**src/rtl/or_reduce_pipe.sv**
```systemverilog
// Registered N-input bitwise logic unit (AND/OR/XOR and inversions, or lane-0 pass)
// with an optional cross-transfer accumulator and valid/ready flow control on both sides.
module or_reduce_pipe #(
    parameter int WIDTH = 8,
    parameter int N_IN  = 4
) (
    input  logic                    clk,
    input  logic                    rst,
    input  logic [N_IN*WIDTH-1:0]   in_data,
    input  logic [2:0]              in_mode,
    input  logic                    in_acc,
    input  logic                    in_first,
    input  logic                    in_valid,
    output logic                    in_ready,
    output logic [WIDTH-1:0]        out_data,
    output logic                    out_valid,
    input  logic                    out_ready
);

    typedef enum logic [1:0] {
        OP_AND  = 2'd0,
        OP_OR   = 2'd1,
        OP_XOR  = 2'd2,
        OP_PASS = 2'd3
    } base_op_e;

    function automatic logic [WIDTH-1:0] apply_op(
        input base_op_e         op,
        input logic [WIDTH-1:0] a,
        input logic [WIDTH-1:0] b
    );
        logic [WIDTH-1:0] r;
        unique case (op)
            OP_AND:  r = a & b;
            OP_OR:   r = a | b;
            OP_XOR:  r = a ^ b;
            default: r = a;
        endcase
        return r;
    endfunction

    base_op_e         base_op;
    logic             invert;
    logic             pass;
    logic             xfer;
    logic [WIDTH-1:0] lane0;
    logic [WIDTH-1:0] lane_red;
    logic [WIDTH-1:0] accumulator;
    logic             acc_live;
    logic [WIDTH-1:0] acc_next;
    logic             live_next;
    logic [WIDTH-1:0] result;

    assign in_ready = !out_valid || out_ready;
    assign xfer     = in_valid && in_ready;
    assign lane0    = in_data[WIDTH-1:0];
    assign pass     = (base_op == OP_PASS);

    // NOTE: every always_comb output gets a value on every path, otherwise a latch is inferred.
    always_comb begin
        base_op = OP_PASS;
        invert  = 1'b0;
        unique case (in_mode)
            3'b000: base_op = OP_AND;
            3'b001: base_op = OP_OR;
            3'b010: base_op = OP_XOR;
            3'b011: begin base_op = OP_AND; invert = 1'b1; end
            3'b100: begin base_op = OP_OR;  invert = 1'b1; end
            3'b101: begin base_op = OP_XOR; invert = 1'b1; end
            default: base_op = OP_PASS;
        endcase
    end

    // NOTE: blocking assignments chain the fold within one evaluation; sequential state uses <= only.
    always_comb begin
        lane_red = lane0;
        for (int k = 1; k < N_IN; k++) begin
            lane_red = apply_op(base_op, lane_red, in_data[k*WIDTH +: WIDTH]);
        end
    end

    // The accumulator holds the non-inverted value so a mid-group mode change stays meaningful.
    always_comb begin
        acc_next  = lane_red;
        live_next = 1'b0;
        if (in_acc) begin
            live_next = 1'b1;
            if (!in_first && acc_live) begin
                acc_next = apply_op(base_op, accumulator, lane_red);
            end
        end
    end

    always_comb begin
        if (pass) begin
            result = lane0;
        end else if (invert) begin
            result = ~acc_next;
        end else begin
            result = acc_next;
        end
    end

    // NOTE: the accumulator is a plain register, so it is reset together with the output stage.
    always_ff @(posedge clk) begin
        if (rst) begin
            out_valid   <= 1'b0;
            out_data    <= '0;
            accumulator <= '0;
            acc_live    <= 1'b0;
        end else if (xfer) begin
            out_valid <= 1'b1;
            out_data  <= result;
            if (!pass) begin
                accumulator <= acc_next;
                acc_live    <= live_next;
            end
        end else if (out_ready) begin
            out_valid <= 1'b0;
        end
    end

endmodule

```
**config.mk**
```make
export PLATFORM = ihp-sg13g2
export DESIGN_NAME = or_reduce_pipe
export DESIGN_NICKNAME = d
export VERILOG_FILES = /design/src/rtl/or_reduce_pipe.sv
export SDC_FILE = /design/constraint.sdc
export NUM_CORES = 1
export LEC_CHECK = 0
export BUFFER_PORTS_ARGS = -buffer_cell sg13g2_buf_2
export CAP_MARGIN = 5
export CORE_MARGIN = 35
export CORE_UTILIZATION = 40
export CTS_CLUSTER_SIZE = 8
export DETAILED_ROUTE_END_ITERATION = 8
export GPL_ROUTABILITY_DRIVEN = 0
export HOLD_SLACK_MARGIN = 0.1
export PLACE_DENSITY_LB_ADDON = 0.2
export SETUP_SLACK_MARGIN = 0.02
export SLEW_MARGIN = 20
export SYNTH_ARGS = -nofsm -noshare
export SYNTH_HDL_FRONTEND = slang
export SYNTH_SLANG_ARGS = --single-unit
```
**constraint.sdc**
```tcl
create_clock -name clk -period 2 [get_ports clk]
set_clock_uncertainty 0.1 [all_clocks]
set_input_delay 0.2 -clock clk [delete_from_list [all_inputs] [get_ports clk]]
set_output_delay 0.2 -clock clk [all_outputs]
set_load 0.01 [all_outputs]
```
After elaboration in Yosys (flattened, before gate mapping)
Cells that the tools add are included.

Bitwise gates (word level): 14. Mux-type cells: 13. Equality and inequality tests: 8. Reduce and logical (&&, ||, !) cells: 13.

Operators by type and width (count): 8-bit case mux with 3 select lines (4); 8-bit AND (4); 8-bit 2-to-1 mux (4); 8-bit bitwise OR (4); 8-bit bitwise XOR (4); 8-bit NOT (1); 3-bit by 2-bit equality test with 1-bit output, second input constant (2); 3-bit equality test, second input constant (2); 2-bit case mux with 3 select lines (1); 2-bit OR reduction (3); 2-bit equality test, second input constant (2); 1-bit 2-to-1 mux (4); 3-bit by 1-bit equality test with 1-bit output, second input constant (1); 3-bit logical NOT (1); 3-bit OR reduction (1); 2-bit by 1-bit equality test with 1-bit output, second input constant (1); 1-bit logical AND (2); 1-bit logical NOT (2); 2-bit logical NOT (1); 2-bit AND reduction (1); 2-bit nonzero test (1); 1-bit logical OR (1); 1-bit NOT (1).

Logic and storage cells: 52. Output and inout port bits: 10. Register bits: 18. Bits of input ports: 41.

Depth between registers and ports, before layout
Gate-level depths: netlist (run 1).

Depth in word-level cells: 16. Depth in mapped cells: 13. Mapped depth without buffers: 9.

Least setup slack after synthesis (run 1)
No wires, ideal clock.

Path type: in2reg. Start point: input in_mode[0]. End point: register out_data[6]. Buffers on the path: 2. Library setup time: 0.126 ns. Stages: 11. Slack: 0.265 ns. Required time: 1.774 ns. Data arrival time: 1.510 ns. Path through: buf_8 buf_8 nand2b_1 o21ai_1 a221oi_1 o21ai_1 or4_1 a221oi_1 mux2_1 mux2_1 o21ai_1.

Word-level cells in the longest chain between the ends: 16. Elaborated cells on any way between the ends: 34. Classes of those cells: 8 x eq/ne; 10 x mux; 10 x bitwise; 6 x reduce/logical.

Ends and longest elaborated chain: start, declared (line 10) `input logic [2:0] in_mode,`; 3-bit by 2-bit equality test with 1-bit output, or another cell as far along (line 63) `unique case (in_mode)`; 2-bit OR reduction (no line); 2-bit case mux with 3 select lines (line 63); 2-bit equality test, or another cell as far along (line 33) `unique case (op)`; 8-bit case mux with 3 select lines (line 33); 8-bit bitwise XOR, or another cell as far along (line 36) `OP_XOR: r = a ^ b;`; 8-bit case mux with 3 select lines (line 33); 8-bit bitwise XOR, or another cell as far along (line 36); 8-bit case mux with 3 select lines (line 33); 8-bit bitwise XOR, or another cell as far along (line 36); 8-bit case mux with 3 select lines (line 33); 8-bit 2-to-1 mux (line 88) `if (!in_first && acc_live) begin`; 8-bit 2-to-1 mux (line 86) `if (in_acc) begin`; 8-bit NOT (line 98) `result = ~acc_next;`; 8-bit 2-to-1 mux (line 97) `end else if (invert) begin`; 8-bit 2-to-1 mux (*) (line 95) `if (pass) begin`; end signal, assigned (line 113) `out_data <= result;`; end, declared (line 15) `output logic [WIDTH-1:0] out_data,`.

Mark *: on every way between the ends. The rest lies on a longest branch, timed or not. A chain may end at the register's enable or synchronous reset.

Final worst setup path (run 1)
Start point: input in_mode[1]. End point: register out_data[2].

The elaborated chain is that of the path after synthesis.

==> results of run 1 <==
path summary, 6_finish.rpt:
| check | slack [ps] | start | end |
|---|---|---|---|
| max | 160 | in_mode[1] | out_data[2] |
| min | 100 | in_acc | acc_live |
| max reg2reg | 400 | acc_live | out_data[2] |
| min reg2reg | 200 | acc_live | acc_live |
worst min-delay path: stages:
cell     delay [ps]
buf_2            60
nand3_1          40
a21oi_1          50
through the flow:
step	utilization (%)	power (mW)
after floorplan	-	0.8858
after global routing	46.82	1.276
after detailed placement	46.01	1.025
after CTS	46.82	1.205
final	46.82	1.202
after global placement	46.01	1.013
cell families after synthesis:
| kind of cell | share of synthesized area [%] |
|---|---|
| simple gates | 40.36 |
| buf+inv | 10.34 |
| compound gates | 28.51 |
| xor+xnor | 1.206 |
| mux | 4.822 |
| other cells | 0.1206 |
| flops | 14.65 |
state kept, by name, summed over array words and instances, names as in the netlist:
| signal | flops |
|---|---|
| out_data | 8 |
| acc_live | 1 |
| out_valid | 1 |
| accumulator | 8 |
routing by layer:
layer / vias up / global-route usage [%] / wire length (microns)
Metal5: - / 0 / 0
Metal1: 2141 / - / -
Metal4: 0 / 0.07097 / 770
Metal2: 1875 / 15.68 / 9286
Metal3: 133 / 7.731 / 6239
where the power goes:
| group | switching [mW] | internal, mW |
|---|---|---|
| clock | 0.0803 | 0.0947 |
| sequential | 0.0163 | 0.530 |
| combinational | 0.273 | 0.207 |
cell usage after synthesis:
library cell  instances
mux2_1               16
or3_1                 6
and4_1                8
buf_16                1
buf_4                 3
or2_1                16
nor4_1                9
nand3_1              17
xnor2_1               4
nand2b_1             22
nand4_1              20
nor2_2                1
nor2_1               42
nand3b_1             10
or4_1                 3
a21oi_1              56
buf_8                 3
nand2_1              64
nor3_1               28
inv_1                22
a21o_2                2
o21ai_1              55
a22oi_1               8
nor2b_1              13
a21o_1               17
tiehi                 1
buf_2                13
dfrbpq_1             18
xor2_1                1
buf_1                31
a221oi_1             26
and2_1               11
area by class of cell:
type	count	area share [%]
Timing Repair Buffer	116	14.75
Clock buffer	5	1.081
Multi-Input combinational cell	455	67.14
Clock inverter	2	0.1621
Sequential cell	18	13.13
Inverter	22	1.783
Tie cell	18	1.945
timing repair:
| item | 4_1_cts | 5_1_grt |
|---|---|---|
| hold buffers | 2 | 0 |
| hold endpoints to repair | 1 | 0 |
| gates resized for setup | 0 | 0 |
| endpoints found under the setup margin | 0 | 0 |
==> impl_metrics.env, run 1 <==
export IMPL_multi_input_area_sq_um=4509
export IMPL_max_freq_mhz=543.5
export IMPL_period_share_pct=92.00
export IMPL_rows=31
export IMPL_path_clk_slew_ps=40
export IMPL_vias=4149
export IMPL_die_area_sq_um=37130
export IMPL_max_stage_delay_ps=250
export IMPL_drv_fanout=0
export IMPL_ant_nets=0
export IMPL_n_antenna_cell=0
export IMPL_finalNonFillerCells=636
export IMPL_place_inst=627
export IMPL_io_buffers=50
export IMPL_die_w_microns=192.7
export IMPL_outcome="complete, no violations"
export IMPL_worst_setup_path_end_kind="flip-flop"
export IMPL_ioPinCount=51
export IMPL_worst_slew_pin_slew_ps=312.4
export IMPL_cts_made_buffers=5
export IMPL_ir_drop_uv=3113
export IMPL_powerDensity_nw_per_um2=179.0
export IMPL_cp_common_cell="buf_2"
export IMPL_synth_area_leader_cell="dfrbpq_1"
export IMPL_hold_ws_ps=104.8
export IMPL_dpl_worst_slack_ps=16.78
export IMPL_htreeDepth=2
export IMPL_netlist_area_sq_um=6020
export IMPL_clkLatencyLatePin_ps=180
export IMPL_seqCellArea_sq_um=881.8
export IMPL_path_depth=12
export IMPL_grt_max_degree=9
export IMPL_final_common_cell="nand2_1"
export IMPL_worstPathMaxFanout=8
export IMPL_antenna_found_initial=0
export IMPL_yosysTopAreaCellShare_pct=14.65
export IMPL_cts_sinks=18
export IMPL_nFillCells=929
export IMPL_areaGrowthSynthToFinish_pct=11.54
export IMPL_grt_pass1_vias=3890
export IMPL_wl_per_cell_microns=25.62
export IMPL_ys_ff_latch=18
export IMPL_path_delay_family="compound AO/OA/AOI/OAI gates"
export IMPL_cpMaxStageDelayCell="a221oi_1"
export IMPL_rsz0062_at_grt="false"
export IMPL_postLayoutCellArea_sq_um=6715
export IMPL_grt_use_total_pct=5.657
export IMPL_postSynthAreaPerCell_sq_um=11.01
export IMPL_hold_viol_final=0
export IMPL_drtIter0Drc=349
export IMPL_synth_area_top_cells="dfrbpq_1 15%, a21oi_1 8.4%, o21ai_1 8.3%, nand2_1 7.7%, a221oi_1 6.3%"
export IMPL_hpwl_microns=13620
export IMPL_required_ps=1960
export IMPL_dpl_cell_area_sq_um=6599
export IMPL_slew_viol_final=0
export IMPL_startpoint_type="input pin"
export IMPL_worst_path_buf_inv=3
export IMPL_cp_arrival_ps=1800
export IMPL_ys_seq_area_share_pct=14.65
export IMPL_cts_root_buffer="buf_4"
export IMPL_cts_tree="done"
export IMPL_drive_gt1_share_pct=10.85
export IMPL_min_path_type="in2reg"
export IMPL_drt_total_wl_microns=16300
export IMPL_setup_ws_ps=160.0
export IMPL_p_leak_nw=497.5
export IMPL_drc=0
export IMPL_ctsLongestPathBuffers=2
export IMPL_syn_inst=547
export IMPL_fin_tns_setup_ps=0
export IMPL_gr_total_overflow=0
export IMPL_vias_per_cell=6.524
export IMPL_start_util_pct=41.97
export IMPL_crit_chain="buf_2 > buf_2 > buf_2 > a21o_1 > a21oi_1 > or3_1 > a221oi_1 > nor2_1 > a21oi_1 > and2_1 > mux2_1 > o21ai_1"
export IMPL_grt_pass1_wl_microns=25240
export IMPL_finalNetCount=677
export IMPL_setup_violations=0
export IMPL_whs_path_depth=3
export IMPL_reg2reg_depth=10
export IMPL_yosys_warnings=1
export IMPL_most_common_layout_cells="64 x nand2_1, 59 x buf_2, 56 x a21oi_1"
export IMPL_postCtsSetupBuffers=0
export IMPL_cap_violations=0
export IMPL_core_area_sq_um=14340
export IMPL_dr_pass1_iters=4
export IMPL_slew_headroom_pct=87.54
export IMPL_die_h_microns=192.7
export IMPL_crit_type="in2reg"
export IMPL_yosysUniqueCellTypes=32
export IMPL_period_needed_ps=1840
export IMPL_tap_cells=0
Power figures use the tool's default switching activity.
==> inputs of run 2 (changes only) <==
- CORE_UTILIZATION: 40 -> 29
- CTS_CLUSTER_DIAMETER: default -> 200
==> run 2 against run 1 <==
  * Fmax grew 0.95%
  * Wire length grew 4.7%
  * Sequential share of layout area down 0.15 points
  * Critical path depth fell by 1
  * Core utilization fell by 13 points
  * Hold slack better by 38 ps
  * Sequential cell count unchanged
  * Combinational power rose by 0.8%
  * Count of clock-buffer cells in the layout did not move
  * Cell count grew 0.16%
  * Setup slack better by 17 ps
  * Critical path type unchanged
  * Largest cell class unchanged
  * Highest routed layer unchanged
==> impl_metrics.env, run 2 (synthesized netlist as in run 1, its figures left out) <==
export IMPL_outcome="complete, no violations"
export IMPL_p_leak_nw=853.6
export IMPL_grt_use_total_pct=4.852
export IMPL_clkLatencyLatePin_ps=140
export IMPL_period_share_pct=91.13
export IMPL_drv_fanout=0
export IMPL_cap_violations=0
export IMPL_vias=4176
export IMPL_grt_pass1_wl_microns=26400
export IMPL_cts_made_buffers=5
export IMPL_drc=0
export IMPL_htreeDepth=2
export IMPL_grt_pass1_vias=3973
export IMPL_slew_headroom_pct=86.87
export IMPL_cts_tree="done"
export IMPL_powerDensity_nw_per_um2=194.5
export IMPL_max_freq_mhz=548.7
export IMPL_hold_viol_final=0
export IMPL_die_h_microns=214.1
export IMPL_cts_root_buffer="buf_8"
export IMPL_path_clk_slew_ps=30
export IMPL_r2r_start="acc_live"
export IMPL_required_ps=1910
export IMPL_startpoint_type="input pin"
export IMPL_rows=37
export IMPL_ir_drop_uv=3094
export IMPL_period_needed_ps=1823
export IMPL_gr_total_overflow=0
export IMPL_cts_sinks=18
export IMPL_n_antenna_cell=0
export IMPL_io_buffers=50
export IMPL_hold_ws_ps=142.7
export IMPL_min_path_type="in2reg"
export IMPL_power_mw=1.322
export IMPL_nFillCells=1389
export IMPL_cts_hold_buf=0
export IMPL_antenna_found_initial=0
export IMPL_dr_pass1_iters=4
export IMPL_drt_total_wl_microns=17060
export IMPL_reg2reg_depth=9
export IMPL_startpoint="in_mode[1]"
export IMPL_tap_cells=0
export IMPL_r2r_end="out_data[1]"
export IMPL_rrSetupSlack_ps=350
export IMPL_grt_max_degree=9
export IMPL_finalNetCount=678
export IMPL_cp_arrival_ps=1730
export IMPL_largestRegisters="accumulator (8), out_data (8)"
export IMPL_die_w_microns=214.1
export IMPL_crit_type="in2reg"
export IMPL_most_common_layout_cells="64 x nand2_1, 64 x buf_2, 56 x a21oi_1"
export IMPL_fin_tns_setup_ps=0
export IMPL_ioPinCount=51
export IMPL_areaGrowthSynthToFinish_pct=12.87
export IMPL_vias_per_cell=6.556
export IMPL_drtIter0Drc=259
export IMPL_ctsLongestPathBuffers=2
export IMPL_rsz0062_at_grt="false"
export IMPL_hpwl_microns=14400
export IMPL_die_area_sq_um=45830
export IMPL_worst_slew_pin_slew_ps=329.2
export IMPL_slew_viol_final=0
export IMPL_ant_nets=0
export IMPL_core_area_sq_um=20140
export IMPL_start_util_pct=29.89
export IMPL_setup_violations=0
export IMPL_worst_setup_path_end_kind="flip-flop"
export IMPL_worstPathMaxFanout=7
export IMPL_wl_per_cell_microns=26.77
export IMPL_endpoint="out_data[3]"
export IMPL_drive_gt1_share_pct=12.09
run 2: final cells by class:
cell class | count | area (sq um) | area share [%]
clock buffer | 5 | 117.9 | 1.736
clock inverter | 2 | 10.89 | 0.1602
inverter | 22 | 119.8 | 1.762
multi-input combinational | 455 | 4512 | 66.41
sequential | 18 | 881.8 | 12.98
tie | 18 | 130.6 | 1.923
timing repair buffer | 117 | 1022 | 15.03
run 2: where the power goes:
| group | internal, mW | switching (mW) |
|---|---|---|
| Combinational | 0.210 | 0.274 |
| Sequential | 0.532 | 0.0161 |
| Clock | 0.187 | 0.102 |
run 2: how the worst min path moves through the flow:
stage | endpoint | from | slack, ps | cells past startpoint
2_1_floorplan | acc_live | acc_live | 180 | 2
6_report | out_valid | in_valid | 140 | 3
3_5_place_dp | acc_live | acc_live | 190 | 2
3_3_place_gp | acc_live | acc_live | 190 | 2
5_1_grt | out_valid | in_valid | 140 | 3
4_1_cts | out_valid | in_valid | 140 | 3
run 2: repair_timing:
item,in CTS,in global routing
resized for setup,0,1
setup buffers,0,0
endpoints found under the setup margin,0,2
run 2: critical path, stage by stage:
cell      delay, ps
buf_2           100
nand3b_1        170
buf_1           140
a221oi_1        240
or2_1           140
o21ai_1          70
a22oi_1         130
a21o_1          140
and2_1          130
mux2_1          170
o21ai_1          90
run 2: stage by stage:
| stage | util, % | setup slack (ps) | cells | cell area (sq um) |
|---|---|---|---|---|
| 2_1_floorplan | - | 265.0 | 564 | 6144 |
| 3_3_place_gp | 33.08 | 69.55 | 630 | 6662 |
| 3_5_place_dp | 33.08 | 28.07 | 630 | 6662 |
| 4_1_cts | 33.72 | 172.5 | 637 | 6791 |
| 5_1_grt | 33.74 | 20.90 | 637 | 6795 |
| 6_report | 33.74 | 177.4 | 637 | 6795 |
run 2: metal layers:
metal | GRT usage, % | share of wire (%) | wire (microns) | up-vias
Metal3 | 7.317 | 42 | 7187 | 152
Metal4 | 0.05725 | 5.5 | 943 | 0
Metal5 | 0 | 0 | 0 | -
Metal1 | - | - | - | 2142
Metal2 | 12.60 | 52 | 8924 | 1882
==> inputs of run 3 (changes only) <==
- SETUP_SLACK_MARGIN: 0.02 -> 0.3
==> run 3 against run 2 <==
  * Via count rose by 2.6%
  * Fmax rose by 2.7%
  * Critical path depth did not move
  * Sequential cell count did not move
  * Wire length rose by 1.9%
  * Non-clock buffer count rose by 29
  * First-iteration DRC count fell by 7.3%
  * Core utilization rose by 2.6 points
  * Total power rose by 3.9%
  * Design area rose by 7.9%
  * Hold slack got worse by 14 ps
  * Sequential power barely moved
  * Largest power group unchanged
==> impl_metrics.env, run 3 (synthesized netlist as in run 1, its figures left out) <==
export IMPL_p_int_mw=0.9639
export IMPL_rsz0062_at_grt="true"
export IMPL_p_leak_nw=825.9
export IMPL_period_needed_ps=1775
export IMPL_cts_made_buffers=5
export IMPL_nFillCells=1374
export IMPL_vias_per_cell=6.431
export IMPL_drc=0
export IMPL_vias=4283
export IMPL_worstPathMaxFanout=7
export IMPL_die_h_microns=214.1
export IMPL_finalNetCount=707
export IMPL_min_path_type="in2reg"
export IMPL_required_ps=1910
export IMPL_worst_setup_path_end_kind="flip-flop"
export IMPL_cts_tree="done"
export IMPL_slew_headroom_pct=88.47
export IMPL_drtIter0Drc=240
export IMPL_cts_hold_buf=0
export IMPL_most_common_layout_cells="68 x buf_1, 64 x nand2_1, 64 x buf_2"
export IMPL_path_clk_slew_ps=30
export IMPL_drive_gt1_share_pct=16.67
export IMPL_cts_root_buffer="buf_8"
export IMPL_ant_nets=0
export IMPL_slew_viol_final=0
export IMPL_areaGrowthSynthToFinish_pct=21.73
export IMPL_fin_tns_setup_ps=0
export IMPL_ioPinCount=51
export IMPL_hold_viol_final=0
export IMPL_die_area_sq_um=45830
export IMPL_power_mw=1.374
export IMPL_rows=37
export IMPL_start_util_pct=29.89
export IMPL_grt_pass1_vias=4047
export IMPL_htreeDepth=2
export IMPL_finalNonFillerCells=666
export IMPL_largestRegisters="accumulator (8), out_data (8)"
export IMPL_grt_use_total_pct=4.837
export IMPL_p_switching_mw=0.4091
export IMPL_core_area_sq_um=20140
export IMPL_clkPwrFrac_pct=21.5
export IMPL_seqPwrFrac_pct=39.9
export IMPL_period_share_pct=88.77
export IMPL_powerDensity_nw_per_um2=187.5
export IMPL_ctsLongestPathBuffers=2
export IMPL_cp_arrival_ps=1680
export IMPL_cpMaxStageDelayCell="a221oi_1"
export IMPL_cts_sinks=18
export IMPL_n_antenna_cell=0
export IMPL_outcome="complete, no violations"
export IMPL_cp_common_cell="o21ai_1"
export IMPL_tap_cells=0
export IMPL_die_w_microns=214.1
export IMPL_antenna_found_initial=0
export IMPL_hpwl_microns=14260
export IMPL_max_stage_delay_ps=250
export IMPL_startpoint_type="input pin"
export IMPL_grt_max_degree=9
export IMPL_dr_pass1_iters=4
export IMPL_combPwrFrac_pct=38.7
export IMPL_drv_fanout=0
export IMPL_drt_total_wl_microns=17380
export IMPL_final_common_cell="buf_1"
export IMPL_io_buffers=50
export IMPL_crit_type="in2reg"
export IMPL_setup_violations=0
export IMPL_wl_per_cell_microns=26.09
export IMPL_max_freq_mhz=563.3
export IMPL_clkLatencyLatePin_ps=140
export IMPL_crit_chain="buf_16 > nand3b_1 > buf_2 > a221oi_1 > or2_1 > o21ai_1 > a22oi_1 > a21o_1 > and2_2 > mux2_1 > o21ai_1"
export IMPL_worst_slew_pin_slew_ps=289.0
export IMPL_grt_pass1_wl_microns=26420
export IMPL_gr_total_overflow=0
export IMPL_place_inst=629
export IMPL_cap_violations=0
export IMPL_ir_drop_uv=4187
export IMPL_switching_share_pct=29.78
==> run 3: cell types whose count changed in the layout (fill, tap and decap cells not counted), sizes merged <==
cell / before / now
buf: 122 / 151
==> run 3: stage by stage <==
stage	util (%)	hold slack (ps)	cell area [sq um]	setup WS, ps
after floorplan	-	177.8	6144	272.5
after global placement	33.24	190.9	6695	12.05
after detailed placement	33.24	194.9	6695	9.744
after CTS	35.30	133.4	7109	258.1
after global routing	36.39	136.4	7328	142.3
final	36.39	128.7	7328	224.7
==> run 3: cell type report <==
| class | instances | area [sq um] | area share, % |
|---|---|---|---|
| clock buffers | 5 | 117.9 | 1.609 |
| multi-input cells | 455 | 4638 | 63.28 |
| tie cells | 18 | 130.6 | 1.783 |
| flip-flops and latches | 18 | 881.8 | 12.03 |
| inverters | 22 | 125.2 | 1.708 |
| clock inverters | 2 | 10.89 | 0.1486 |
| repair buffers | 146 | 1424 | 19.44 |
==> run 3: worst paths after layout <==
kind | endpoint | from | slack (ps) | cells after the start
min | accumulator[2] | rst | 130 | 2
min reg2reg | acc_live | acc_live | 200 | 2
max | out_data[2] | in_mode[1] | 220 | 11
max reg2reg | accumulator[3] | acc_live | 470 | 10
==> run 3: critical path, delay by kind of cell <==
family,cells,cell delay (ps)
buffers and inverters,2,200
AND/OR/NAND/NOR,3,430
AO/OA/AOI/OAI,5,700
multiplexers,1,160
==> run 3: routing by layer <==
| metal | vias up | GRT usage, % | routed length (microns) |
|---|---|---|---|
| Metal5 | - | 0 | 0 |
| Metal4 | 0 | 0.009542 | 711 |
| Metal3 | 149 | 7.544 | 7346 |
| Metal2 | 1935 | 12.29 | 9322 |
| Metal1 | 2199 | - | - |
==> run 3: power by group through the flow <==
| stage | Combinational (mW) | Sequential, mW | Clock (mW) |
|---|---|---|---|
| final | 0.531 | 0.548 | 0.295 |
| after global routing | 0.588 | 0.552 | 0.319 |
| after CTS | 0.515 | 0.549 | 0.305 |
| after detailed placement | 0.487 | 0.553 | 0 |
| after global placement | 0.481 | 0.552 | 0 |
| after floorplan | 0.335 | 0.551 | 0 |
==> run 3: repair_timing <==
action / CTS / global route
endpoints found under the setup margin: 16 / 16
setup buffers: 17 / 13
pin swaps: 35 / 34
gates resized for setup: 27 / 20
